**src/rtl/wb_bram_arbiter.sv**
```systemverilog
// Two-master Wishbone-classic arbiter onto one single-port BRAM; ack + read data two cycles after a request is sampled.
// Backpressure: a losing master is stalled (no ack) until the owner releases; owner held cyc without stb times out after HOLD_MAX.
module wb_bram_arbiter #(
    parameter int ADDR_WIDTH = 10,
    parameter int DATA_WIDTH = 12,
    parameter int HOLD_MAX   = 16
) (
    input  logic                  clk,
    input  logic                  rst_n,
    input  logic                  m0_cyc,
    input  logic                  m0_stb,
    input  logic                  m0_we,
    input  logic [ADDR_WIDTH-1:0] m0_adr,
    input  logic [DATA_WIDTH-1:0] m0_dat_o,
    output logic [DATA_WIDTH-1:0] m0_dat_i,
    output logic                  m0_ack,
    input  logic                  m1_cyc,
    input  logic                  m1_stb,
    input  logic                  m1_we,
    input  logic [ADDR_WIDTH-1:0] m1_adr,
    input  logic [DATA_WIDTH-1:0] m1_dat_o,
    output logic [DATA_WIDTH-1:0] m1_dat_i,
    output logic                  m1_ack,
    output logic                  bram_we,
    output logic [ADDR_WIDTH-1:0] bram_addr,
    output logic [DATA_WIDTH-1:0] bram_din,
    input  logic [DATA_WIDTH-1:0] bram_dout,
    output logic [1:0]            grant,
    output logic                  timeout
);

    localparam int HW = $clog2(HOLD_MAX + 1);

    typedef enum logic [1:0] {IDLE, ACCESS, ACK, WAIT} state_t;

    state_t                state_q, state_d;
    logic [1:0]            grant_q, grant_d;
    logic                  last_grant_q, last_grant_d;  // 1 = master 1 owned last
    logic [HW-1:0]         hold_q, hold_d;
    logic                  timeout_q, timeout_d;
    logic [ADDR_WIDTH-1:0] addr_q, addr_d;
    logic [DATA_WIDTH-1:0] din_q, din_d;
    logic                  ack_int;

    logic                  req0, req1;
    logic                  g_cyc, g_stb, g_we;
    logic [ADDR_WIDTH-1:0] g_adr;
    logic [DATA_WIDTH-1:0] g_dat;

    assign req0  = m0_cyc & m0_stb;
    assign req1  = m1_cyc & m1_stb;
    assign g_cyc = grant_q[1] ? m1_cyc   : m0_cyc;
    assign g_stb = grant_q[1] ? m1_stb   : m0_stb;
    assign g_we  = grant_q[1] ? m1_we    : m0_we;
    assign g_adr = grant_q[1] ? m1_adr   : m0_adr;
    assign g_dat = grant_q[1] ? m1_dat_o : m0_dat_o;

    always_comb begin
        state_d      = state_q;
        grant_d      = grant_q;
        last_grant_d = last_grant_q;
        hold_d       = hold_q;
        timeout_d    = 1'b0;
        addr_d       = addr_q;
        din_d        = din_q;
        bram_we      = 1'b0;
        bram_addr    = addr_q;
        bram_din     = din_q;
        ack_int      = 1'b0;
        case (state_q)
            IDLE: begin
                grant_d = 2'b00;
                // On a tie the master that did not own the bus last wins
                if (req0 && (!req1 || last_grant_q)) begin
                    grant_d      = 2'b01;
                    last_grant_d = 1'b0;
                    state_d      = ACCESS;
                end else if (req1) begin
                    grant_d      = 2'b10;
                    last_grant_d = 1'b1;
                    state_d      = ACCESS;
                end
            end
            ACCESS: begin
                bram_addr = g_adr;
                bram_din  = g_dat;
                addr_d    = g_adr;
                din_d     = g_dat;
                hold_d    = '0;
                if (g_stb) begin
                    bram_we = g_we;
                    state_d = ACK;
                end else begin
                    state_d = WAIT;
                end
            end
            ACK: begin
                ack_int = 1'b1;
                hold_d  = '0;
                state_d = WAIT;
            end
            WAIT: begin
                if (!g_cyc) begin
                    grant_d = 2'b00;
                    hold_d  = '0;
                    state_d = IDLE;
                end else if (g_stb) begin
                    hold_d  = '0;
                    state_d = ACCESS;
                end else if (hold_q == HW'(HOLD_MAX)) begin
                    grant_d   = 2'b00;
                    hold_d    = '0;
                    timeout_d = 1'b1;
                    state_d   = IDLE;
                end else begin
                    hold_d = hold_q + 1'b1;
                end
            end
            default: state_d = IDLE;
        endcase
    end

    always_ff @(posedge clk or negedge rst_n) begin
        if (!rst_n) begin
            state_q      <= IDLE;
            grant_q      <= 2'b00;
            last_grant_q <= 1'b1;
            hold_q       <= '0;
            timeout_q    <= 1'b0;
            addr_q       <= '0;
            din_q        <= '0;
        end else begin
            state_q      <= state_d;
            grant_q      <= grant_d;
            last_grant_q <= last_grant_d;
            hold_q       <= hold_d;
            timeout_q    <= timeout_d;
            addr_q       <= addr_d;
            din_q        <= din_d;
        end
    end

    assign m0_ack   = ack_int & grant_q[0];
    assign m1_ack   = ack_int & grant_q[1];
    assign m0_dat_i = m0_ack ? bram_dout : '0;
    assign m1_dat_i = m1_ack ? bram_dout : '0;
    assign grant    = grant_q;
    assign timeout  = timeout_q;

endmodule

```
**config.mk**
```make
export PLATFORM = ihp-sg13g2
export DESIGN_NAME = wb_bram_arbiter
export DESIGN_NICKNAME = d
export VERILOG_FILES = /design/src/rtl/wb_bram_arbiter.sv
export SDC_FILE = /design/constraint.sdc
export NUM_CORES = 1
export LEC_CHECK = 0
export ABC_AREA = 1
export BUFFER_PORTS_ARGS = -buffer_cell sg13g2_buf_1
export CAP_MARGIN = 20
export CORE_UTILIZATION = 29
export DETAILED_ROUTE_END_ITERATION = 16
export PLACE_DENSITY_LB_ADDON = 0.12
export SLEW_MARGIN = 20
export SYNTH_ARGS = -nofsm -noshare
export SYNTH_HDL_FRONTEND = slang
export SYNTH_SLANG_ARGS = --single-unit
```
**constraint.sdc**
```tcl
create_clock -name clk -period 1.11 [get_ports clk]
set_input_delay 0.222 -clock clk [delete_from_list [all_inputs] [get_ports clk]]
set_output_delay 0.222 -clock clk [all_outputs]
set_load 0.02 [all_outputs]
```
==> results.md, run 1 <==
- The number of antenna diodes in the final layout is 0.
- The root buffer cell chosen for the clock tree is sg13g2_buf_4.
- Measured along the y axis, the die boundary spans 144 microns.
- For this run, the post-layout net count is 503.
- In this run, distinct cell masters in the synthesized netlist total 28.
- Of all cell types, the one taking the most synthesized area is sg13g2_dfrbpq_1.
- In this run the count of I/O pins placed on the die edge is 116.
- The fraction of final layout cells with drive strength greater than 1 is 32.4%.
- During placement, the flow inserted port buffers numbering 115.
- After detailed routing, the total wire length is 10200 microns.
- Per report_power, the combinational group accounts for 53.2% of the total.
- STA classifies the critical path startpoint as a flip-flop.
- STA classifies the critical path endpoint as a primary output.
- The DRC marker count from the first detailed-route iteration is 123.
- The slew of the pin with the lowest slew margin is 0.225 ns.
- The insertion delay of the later-clocked pin in the worst-skew pair is 0.23 ns.
- The commonest non-fill, non-tap cell in the layout is sg13g2_buf_1.
- Yosys attributes the largest share of cell area to sg13g2_dfrbpq_1, sg13g2_nand2_1, sg13g2_inv_1.
- The number of max-fanout violations in the final report came to 0.
- The number of max-slew violations in the final report is 0.
- Setup slack on the worst reg-to-reg path comes out at 0.04 ns.
- The maximum count of clock buffers along a single path is 2.
- The average footprint of a synthesized cell is 13.8 sq um.
- The top flip-flop cell by instance count after synthesis is sg13g2_dfrbpq_1.
- The post-synth net total is 315.
- In the layout the commonest cells are sg13g2_buf_1, sg13g2_buf_2, sg13g2_inv_1.
- The via count of the first global-routing pass is 2280.
- The mean routed wirelength per cell is 23.0 microns.
- The clock transition at the registers of the reported paths is 0.04 ns.
- The total global routing track utilization is 6.85%.
- The fraction of the yosys area taken by sequential cells is 46.7%.
- The initial utilization of the core area, before any placement, comes to 30.0%.
- The fraction of power consumed by sequential logic is 37.2%.
- The smallest clock period supported by the final layout is computed as 1.23 ns.
- The max-cap check violation count is 0.
- For this run, the number of standard cells in the final layout without fillers is 444.
- The H-tree depth is 3.
- In this run the static leakage power is 403 nW.
- The share of total power dissipated in the clock network is 9.6%.
- The floorplan core area is 11500 sq um.
- The net switching power figure is 2.18 mW.
- Measured on the finished design, the core utilization comes to 48.6%.
- The checks that failed: setup timing.
- For this design, the CTS-stage hold fixing added 0 buffers.
- The routed layout has 2191 vias.
- The count of final hold-check violations is 0.
- The detailed-route vias per instance is 4.93.
- The longest individual stage delay on the worst path is 0.19 ns.
- The origin of the worst min-delay path is m1_adr[7].
- The total of fill cells in the finished design is 737.
- Entering global routing, the biggest net connects 9 pins.
- The worst setup path startpoint is state_q[1].
- The cell that appears most often on the critical path is sg13g2_buf_2.
- For this run, the detailed router's first-pass iteration total came to 5.
- The DRC violation count after routing is 0.
- For this run, the number of Yosys warnings is 1.
- The number of tap cells inserted is 0.
- Dividing the final minimum period by the clock period gives 111%.
- The number of antenna violations at the first check in global routing was 0.
- The fraction of power spent switching nets is 33.6%.
- Counting tap cells, the placed design contains a total of 382 instances.
- After synthesis, the largest area contributor takes up 46.7% of total cell area.
- Cell internal power was estimated by the tool at 4.30 mW.
- The synthesized area is 3460 sq um.
- In the post-route analysis, the smallest setup slack over all paths is -0.123 ns.
- The critical path class is reg2out.
- The worst clock skew is 0.00256 ns.
- Setup violations remaining at the end of the flow were counted as 49.
- The top fanout value on the critical path is 5.
- The number of standard cells after synthesis is 251.
- On the final layout, the worst hold slack is 0.178 ns.
- The congestion estimate from routability-driven global placement came to 0.525.
- Setup repair after global routing could not meet its margin everywhere.
- TritonCTS built the clock tree.
- The launching point of the worst reg2reg path is grant[1].
- The flow ran to the end, but the final reports show violations.
- The wire length of the first global-routing pass is 15800 microns.
- The horizontal die dimension is 144 microns.
- The data arrival time of the worst path is 1.01 ns.
- The TritonCTS sink count is 33.
- The signal on the critical path passes through inv_2 > nand2_2 > buf_8 > buf_2 > a22oi_1 > buf_2.
- The worst setup timing slack at the placement stage is 0.0355 ns.
- For this design the ratio of total power to cell area is 1160 nW/um^2.
- Across the VDD grid, the largest voltage drop is 19100 uV.
- The count of antenna-violating nets left after detailed routing is 0.
- The worst-path cell with the longest stage delay is sg13g2_dfrbpq_2.
- The overall die area is 20800 sq um.
- The overflow left after global routing is 0.
- The flip-flop and latch count after synthesis is 33.
- The placed wire-length estimate is 7620 microns.
- The number of buffers added by the clock tree synthesis step is 9.
- Row generation in the floorplan step produced 28 rows.
- The upper clock frequency limit is 811 MHz.
- The area growth from synthesis to layout is 61.7%.
- The worst slew margin relative to its limit is 91.0%.
- The path class of the lowest-slack min-delay path is in2reg.
- The endpoint required time on the critical path is 0.89 ns.
-- through the flow --
stage / total power [mW] / TNS (ns) / instance area [sq um]
floorplan: 3.89 / 0 / 3460
global placement: 4.69 / 0 / 4430
detailed placement: 4.69 / 0 / 4430
CTS: 6.35 / -3.72 / 5410
global route: 6.93 / -8.37 / 5600
finish: 6.48 / -3.96 / 5600
-- metal layers --
layer   vias up  share of wire [%]  track usage [%]  routed length (microns)
Metal4        0                2.2                0                      222
Metal1     1197                  -                -                        -
Metal5        -                  0                0                        0
Metal3       37                 35             8.81                     3590
Metal2      957                 63             20.0                     6380
-- critical path: cells and delay by family, from the launching register on --
kind | cells | cell delay (ns)
buf+inv | 4 | 0.38
flops | 1 | 0.19
compound gates | 1 | 0.12
simple gates | 1 | 0.09
-- power by group through the flow --
| stage | combinational (mW) | clock [mW] | sequential [mW] |
|---|---|---|---|
| final | 3.45 | 0.620 | 2.41 |
| after detailed placement | 2.27 | 0 | 2.42 |
| after global routing | 3.79 | 0.695 | 2.44 |
| after floorplan | 1.47 | 0 | 2.42 |
| after CTS | 3.31 | 0.637 | 2.41 |
| after global placement | 2.27 | 0 | 2.42 |
-- cells in the mapped netlist (2+ instances only) --
master           instances
sg13g2_a21oi_1          26
sg13g2_buf_1             4
sg13g2_nor3_1            2
sg13g2_dfrbpq_1         33
sg13g2_nand2_2          10
sg13g2_buf_2             5
sg13g2_nand3_1           4
sg13g2_inv_2             2
sg13g2_nand2_1          44
sg13g2_nand2b_1          2
sg13g2_a22oi_1          22
sg13g2_nor2_2            6
sg13g2_inv_1            47
sg13g2_nor2_1           30
-- registers in the layout, indices dropped and copies added, names as in the netlist --
register,count
timeout,1
addr_q,10
din_q,12
grant,2
state_q,2
last_grant_q,1
hold_q,5
-- kinds of logic after synthesis --
group,Yosys count,share of synthesized area (%)
compound gates,50,14.4
xor+xnor,1,0.419
buf+inv,62,13.4
flops,33,46.7
simple gates,105,25.2
-- final cells by class --
cell class / count / area (sq um) / area share [%]
inverter: 50 / 310 / 5.54
timing repair buffer: 189 / 1980 / 35.3
clock buffer: 9 / 131 / 2.33
sequential: 33 / 1620 / 29.0
clock inverter: 7 / 38.1 / 0.680
multi-input combinational: 156 / 1520 / 27.2
-- repair_timing --
item,in CTS,in global routing
setup endpoints to repair,48,54
endpoints found under the hold margin,0,0
gates resized for setup,99,34
pin swaps,14,19
setup buffers,53,13
-- worst paths after layout --
check                                   end  depth (start not counted)
worst min register to register     din_q[9]                          2
worst max register to register    addr_q[0]                         11
worst max-delay path            bram_din[8]                          6
worst min-delay path              addr_q[7]                          3
max in group asynchronous         addr_q[9]                          2
min in group asynchronous         addr_q[4]                          1
Note: power is estimated with default switching activity, not from simulation.
==> inputs of run 2 (changes only) <==
RECOVER_POWER = 50   (was unset)
==> run 2 against run 1 <==
Critical path type unchanged; the flow still finishes with violations (setup timing); final cell count unchanged; sequential cell count unchanged; maximum frequency about the same; clock-buffer cell count unchanged; via count up 0.18%; die area unchanged; largest cell class unchanged; cell area about the same; worst setup slack about the same.
==> results.md, run 2 (same netlist as run 1, synthesis figures left out) <==
- The total power consumption of the routed design is 6.48 mW (about the same).
- The post-layout worst setup margin is -0.123 ns (-0.000234 ns).
- The H-tree depth was 3 (unchanged).
- The final reports fail on setup timing.
- The slew of the pin with the lowest slew margin is 0.225 ns (+0.000262 ns).
- The type of element launching the critical path is a flip-flop.
- The run finished, with violations left.
- The worst slew margin relative to its limit is 91.0% (about the same).
- The number of rows created at floorplan is 28 (unchanged).
- The top cell types in the final layout, fill and taps aside, are sg13g2_buf_1, sg13g2_buf_2, sg13g2_inv_1.
- The total of fill cells in the finished design came to 738 (+0.14%).
- The mean routed wirelength per cell was 23.0 microns (about the same).
- The worst clock skew is 0.00256 ns (+0.0000000300 ns).
- The longest individual stage delay on the worst path is 0.19 ns (about the same).
- The horizontal die dimension is 144 microns (unchanged).
- The maximum count of clock buffers along a single path came to 2 (unchanged).
- The floorplan core area is 11500 sq um (unchanged).
- The post-synthesis to final-layout area growth is 61.6% (about the same).
- The placed wire-length estimate was 7620 microns (unchanged).
- The endpoint class of the critical path is a primary output.
- The flip-flop count of the largest register after layout was 12 (unchanged).
- The tree is rooted in a sg13g2_buf_4.
- The hold-fix buffer count after cts came to 0 (unchanged).
- The final weighted congestion in routability-driven placement is 0.525 (unchanged).
- The via count of the first global-routing pass is 2280 (unchanged).
- The commonest non-fill, non-tap cell in the layout is sg13g2_buf_1.
- The number of cells after detailed placement is 382 (unchanged).
- The total global routing track utilization was 6.85% (unchanged).
- The number of antenna violations at the first check in global routing is 0 (unchanged).
- The maximum vdd drop was 19100 uV (about the same).
- The DRC violation count after routing is 0 (unchanged).
- The number of vias in the routed layout is 2195 (+0.18%).
- The largest register by flop count is din_q.
- The number of tap cells inserted is 0 (unchanged).
- The number of max-fanout violations in the final report came to 0 (unchanged).
- The register-to-register path setup slack is 0.04 ns (about the same).
- The number of setup violations in the final report is 49 (unchanged).
- The overflow left after global routing is 0 (unchanged).
- The leakage power summed over all cells came to 403 nW (about the same).
- The number of ports placed on the die boundary came to 116 (unchanged).
- The data arrival time of the worst path was 1.01 ns (about the same).
- The clock transition at the registers of the reported paths is 0.04 ns (about the same).
- The die boundary height is 144 microns (unchanged).
- The net count reported at finish is 503 (unchanged).
- The tightest min-delay check is of the in2reg type.
- The final critical delay including setup and external delays was 1.23 ns (+0.000234 ns).
- The total power density per cell area is 1160 nW/um^2 (about the same).
- The worst-path cell with the longest stage delay is sg13g2_dfrbpq_2.
- The fraction of final layout cells with drive strength greater than 1 was 32.2% (-0.23 points).
- The wire length of the first global-routing pass came to 15800 microns (unchanged).
- The max-cap check violation count came to 0 (unchanged).
- The largest registers in the layout are din_q: 12 flops, addr_q: 10 flops, hold_q: 5 flops.
- The initial core utilization is 30.0% (unchanged).
- The worst setup path is of the reg2out kind.
- The first-pass detailed-route iteration total was 5 (unchanged).
- The count of antenna-violating nets left after detailed routing is 0 (unchanged).
- Setup repair after global routing could not meet its margin everywhere.
- TritonCTS built the clock tree.
- The critical path goes through inv_2 > nand2_2 > buf_8 > buf_2 > a22oi_1 > buf_2.
- The top fanout value on the critical path is 5 (unchanged).
- The insertion delay of the later-clocked pin in the worst-skew pair is 0.23 ns (about the same).
- The TritonCTS sink count is 33 (unchanged).
- The sum of routed wire length over all layers came to 10200 microns (about the same).
- The count of final hold-check violations is 0 (unchanged).
- The post-route fraction of the period consumed by the critical path was 111% (about the same).
- The number of max-slew violations in the final report is 0 (unchanged).
- The antenna diode count is 0 (unchanged).
- The upper clock frequency limit is 811 MHz (about the same).
- In this design, the critical path's most frequently occurring cell is sg13g2_buf_2.
- The non-filler instance count after layout is 444 (unchanged).
- The detailed-route vias per instance is 4.94 (+0.18%).
- The largest net degree at the start of global routing is 9 (unchanged).
- The overall die area is 20800 sq um (unchanged).
- The number of port buffers is 115 (unchanged).
- The endpoint required time on the critical path is 0.89 ns (about the same).
- The number of buffers added by the clock tree synthesis step is 9 (unchanged).
- The DRC marker count from the first detailed-route iteration was 123 (unchanged).
-- run 2: cell type report --
| class | instances | area, sq um | area share [%] |
|---|---|---|---|
| inverter | 50 | 310 | 5.54 |
| timing repair buffer | 189 | 1970 | 35.3 |
| multi-input combinational | 156 | 1520 | 27.2 |
| clock buffer | 9 | 131 | 2.33 |
| sequential | 33 | 1620 | 29.0 |
| clock inverter | 7 | 38.1 | 0.681 |
-- run 2: repair_timing --
action | CTS | global route
pin swaps | 14 | 19
resized for setup | 99 | 34
cloned | 0 | 0
setup endpoints to repair | 48 | 54
setup buffers | 53 | 13
-- run 2: stage by stage --
stage               cell area (sq um)  setup WS, ns  util [%]  setup TNS, ns  hold WS, ns
floorplan                        3460        0.0315         -              0        0.278
global placement                 4430        0.0691      38.4              0        0.292
detailed placement               4430        0.0355      38.4              0        0.298
CTS                              5410        -0.112      46.9          -3.72        0.167
global route                     5600        -0.206      48.5          -8.37        0.160
finish                           5600        -0.123      48.5          -3.98        0.178
-- run 2: power by group --
| group | internal [mW] | switching [mW] | total (mW) |
|---|---|---|---|
| clock network | 0.315 | 0.305 | 0.621 |
| logic | 1.69 | 1.76 | 3.45 |
| registers | 2.30 | 0.113 | 2.41 |
| total | 4.30 | 2.18 | 6.48 |
-- run 2: path summary, 6_finish.rpt --
| path | from | to | cells past startpoint |
|---|---|---|---|
| setup reg to reg | grant[1] | addr_q[0] | 11 |
| max in group asynchronous | rst_n | addr_q[9] | 2 |
| min in group asynchronous | rst_n | addr_q[4] | 1 |
| hold / removal | m1_adr[7] | addr_q[7] | 3 |
| hold reg to reg | din_q[9] | din_q[9] | 2 |
| setup / recovery | state_q[1] | bram_din[8] | 6 |
-- run 2: worst max-delay path: cells and delay by family, from the launching register on --
family	cells	cell delay (ns)
buffers and inverters	4	0.38
DFF	1	0.19
AOI/OAI and AO/OA	1	0.12
and+or+nand+nor	1	0.09
-- run 2: routing by layer --
metal   track usage, %  up-vias  routed length (microns)
Metal2            20.0      959                     6270
Metal5               0        -                        0
Metal3            8.81       39                     3600
Metal4               0        0                      327
Metal1               -     1197                        -
==> inputs of run 3 (changes only) <==
CTS_CLUSTER_DIAMETER = 30   (was unset)
SKIP_CTS_REPAIR_TIMING = 1   (was unset)
clock period = 1.3 ns   (was 1.11 ns; I/O delays follow)
==> run 3 against run 2 <==
The run still ends with setup timing unresolved; clock-buffer cell count unchanged; global-route usage down 0.79 points; cell area down 6.4%; register-to-register slack better by 0.29 ns; combinational power down 24%; clock power down 15%; sequential cell count unchanged; critical endpoint is now bram_din[5]; largest cell class unchanged.
==> results.md, run 3 (same netlist as run 1, synthesis figures left out) <==
- The CTS tree is done.
- The endpoint class of the critical path is a primary output.
- The clock transition at the registers of the reported paths is 0.04 ns (about the same).
- The insertion delay of the later-clocked pin in the worst-skew pair was 0.23 ns (about the same).
- The largest registers in the layout are din_q: 12 flops, addr_q: 10 flops, hold_q: 5 flops.
- The DRC violation count after routing came to 0 (unchanged).
- The detailed-route vias per instance is 4.84 (-2.0%).
- The via count of the first global-routing pass is 2062 (-9.6%).
- The overall die area is 20800 sq um (unchanged).
- The flip-flop count of the largest register after layout is 12 (unchanged).
- The number of ports placed on the die boundary is 116 (unchanged).
- The endpoint required time on the critical path is 1.04 ns (+0.15 ns).
- The number of max-slew violations in the final report is 0 (unchanged).
- The data arrival time of the worst path is 1.07 ns (+0.06 ns).
- The slew of the pin with the lowest slew margin was 0.256 ns (+0.0312 ns).
- Based on the critical path, the design can be clocked at up to 751 MHz.
- The TritonCTS sink count is 33 (unchanged).
- The horizontal die dimension is 144 microns (unchanged).
- The worst setup timing slack at the placement stage is 0.0739 ns (+0.0384 ns).
- The total global routing track utilization came to 6.05% (-0.79 points).
- The floorplan core area is 11500 sq um (unchanged).
- The total negative slack was -0.0440 ns (+3.93 ns).
- The count of cells along the worst hold path is 3 (unchanged).
- STA classifies the critical path startpoint as a flip-flop.
- The DRC marker count from the first detailed-route iteration is 89 (-28%).
- The library cell used most frequently in the layout, excluding fill and tap cells, is sg13g2_buf_1.
- The largest register by flop count is din_q.
- The worst hold path belongs to the class in2reg.
- The sum of routed wire length over all layers is 9740 microns (-4.5%).
- The checks that failed: setup timing.
- The final weighted congestion in routability-driven placement is 0.539 (+2.7%).
- The post-layout worst setup margin is -0.0324 ns (+0.0906 ns).
- The count of final hold-check violations is 0 (unchanged).
- The count of antenna-violating nets left after detailed routing was 0 (unchanged).
- The net count reported at finish was 488 (-3.0%).
- The total power density per cell area was 994 nW/um^2 (-14%).
- The number of vias in the routed layout is 2078 (-5.3%).
- The worst clock skew is 0.00399 ns (+0.00143 ns).
- The number of rows created at floorplan is 28 (unchanged).
- The wire length of the first global-routing pass was 13900 microns (-12%).
- The number of port buffers is 115 (unchanged).
- The total power consumption of the routed design was 5.21 mW (-20%).
- In the layout the commonest cells are sg13g2_buf_1, sg13g2_inv_1, sg13g2_buf_2.
- The mean routed wirelength per cell is 22.7 microns (-1.2%).
- The launching point of the worst reg2reg path is grant[1].
- The number of max-fanout violations in the final report is 0 (unchanged).
- The number of antenna violations at the first check in global routing is 0 (unchanged).
- The die boundary height came to 144 microns (unchanged).
- Counting I/O delays and the setup requirement, the final critical path takes 1.33 ns.
- The max-cap check violation count came to 0 (unchanged).
- The maximum count of clock buffers along a single path was 2 (unchanged).
- The top fanout value on the critical path came to 8 (+3).
- The end of the worst register-to-register path is hold_q[1].
- The worst setup path is of the reg2out kind.
- The number of buffers added by the clock tree synthesis step came to 9 (unchanged).
- The number of setup violations in the final report came to 2 (-96%).
- The number of tap cells inserted is 0 (unchanged).
- The register-to-register path setup slack is 0.33 ns (+0.29 ns).
- The maximum vdd drop was 10600 uV (-45%).
- The worst hold slack is 0.220 ns (+0.0424 ns).
- The destination of the worst hold path is addr_q[4].
- The worst slew margin relative to its limit is 89.8% (-1.2 points).
- The overflow left after global routing is 0 (unchanged).
- The post-synthesis to final-layout area growth is 51.3%.
- The worst path uses 102% of the clock period.
- The origin of the worst min-delay path is m1_adr[4].
- The cell depth of the worst flop-to-flop path came to 7 (-4).
- Tracing the worst setup path back leads to its startpoint at state_q[1].
- The library cell used as clock root buffer is sg13g2_buf_4.
- The first-pass detailed-route iteration total was 4 (-1).
- The placed wire-length estimate is 7510 microns (-1.4%).
- The largest net degree at the start of global routing is 9 (unchanged).
- The flow ran to the end, but the final reports show violations.
- The initial core utilization is 30.0% (unchanged).
- Setup repair after global routing could not meet its margin everywhere.
- The fraction of final layout cells with drive strength greater than 1 is 27.0% (-5.2 points).
- The H-tree depth is 3 (unchanged).
- The antenna diode count came to 0 (unchanged).
- The leakage power summed over all cells is 415 nW (+2.8%).
[run 3: cell types whose count changed in the layout (fill, tap and decap cells not counted), sizes merged]
| cell | before | now |
|---|---|---|
| buf | 198 | 183 |
[run 3: through the flow]
step | std cells | area (sq um) | util (%)
finish | 429 | 5240 | 45.4
global route | 429 | 5240 | 45.4
CTS | 400 | 4620 | 40.1
floorplan | 251 | 3460 | -
detailed placement | 384 | 4450 | 38.6
global placement | 383 | 4450 | 38.6
[run 3: metal layers]
layer   GRT usage [%]  routed length, microns  up-vias  share of wire [%]
Metal5              0                       0        -                  0
Metal3           8.53                    3540       14                 36
Metal2           16.7                    6130      899                 63
Metal4              0                      72        0               0.74
Metal1              -                       -     1165                  -
[run 3: worst max path at each step]
stage | to | slack [ns] | depth (start not counted)
floorplan | m1_dat_i[10] | 0.18 | 6
global placement | bram_addr[6] | 0.18 | 7
detailed placement | bram_addr[2] | 0.07 | 7
CTS | bram_addr[2] | -0.18 | 7
global route | bram_din[5] | -0.10 | 7
finish | bram_din[5] | -0.03 | 7
[run 3: critical path, cell delays in order (launching register included)]
cell and delay (ns):
sg13g2_dfrbpq_2 0.20, sg13g2_inv_2 0.04, sg13g2_nand2_2 0.10, sg13g2_buf_2 0.12
sg13g2_buf_8 0.09, sg13g2_a21oi_1 0.08, sg13g2_a22oi_1 0.09, sg13g2_buf_2 0.12
[run 3: area by class of cell]
| class | count | area, sq um |
|---|---|---|
| Timing Repair Buffer | 174 | 1670 |
| Clock inverter | 7 | 38.1 |
| Fill cell | 770 | 6290 |
| Multi-Input combinational cell | 156 | 1470 |
| Inverter | 50 | 307 |
| Sequential cell | 33 | 1620 |
| Clock buffer | 9 | 131 |
[run 3: report_power, final]
| group | internal (mW) | switching (mW) |
|---|---|---|
| clock | 0.269 | 0.256 |
| combinational | 1.21 | 1.42 |
| sequential | 1.97 | 0.0927 |
| total | 3.44 | 1.77 |
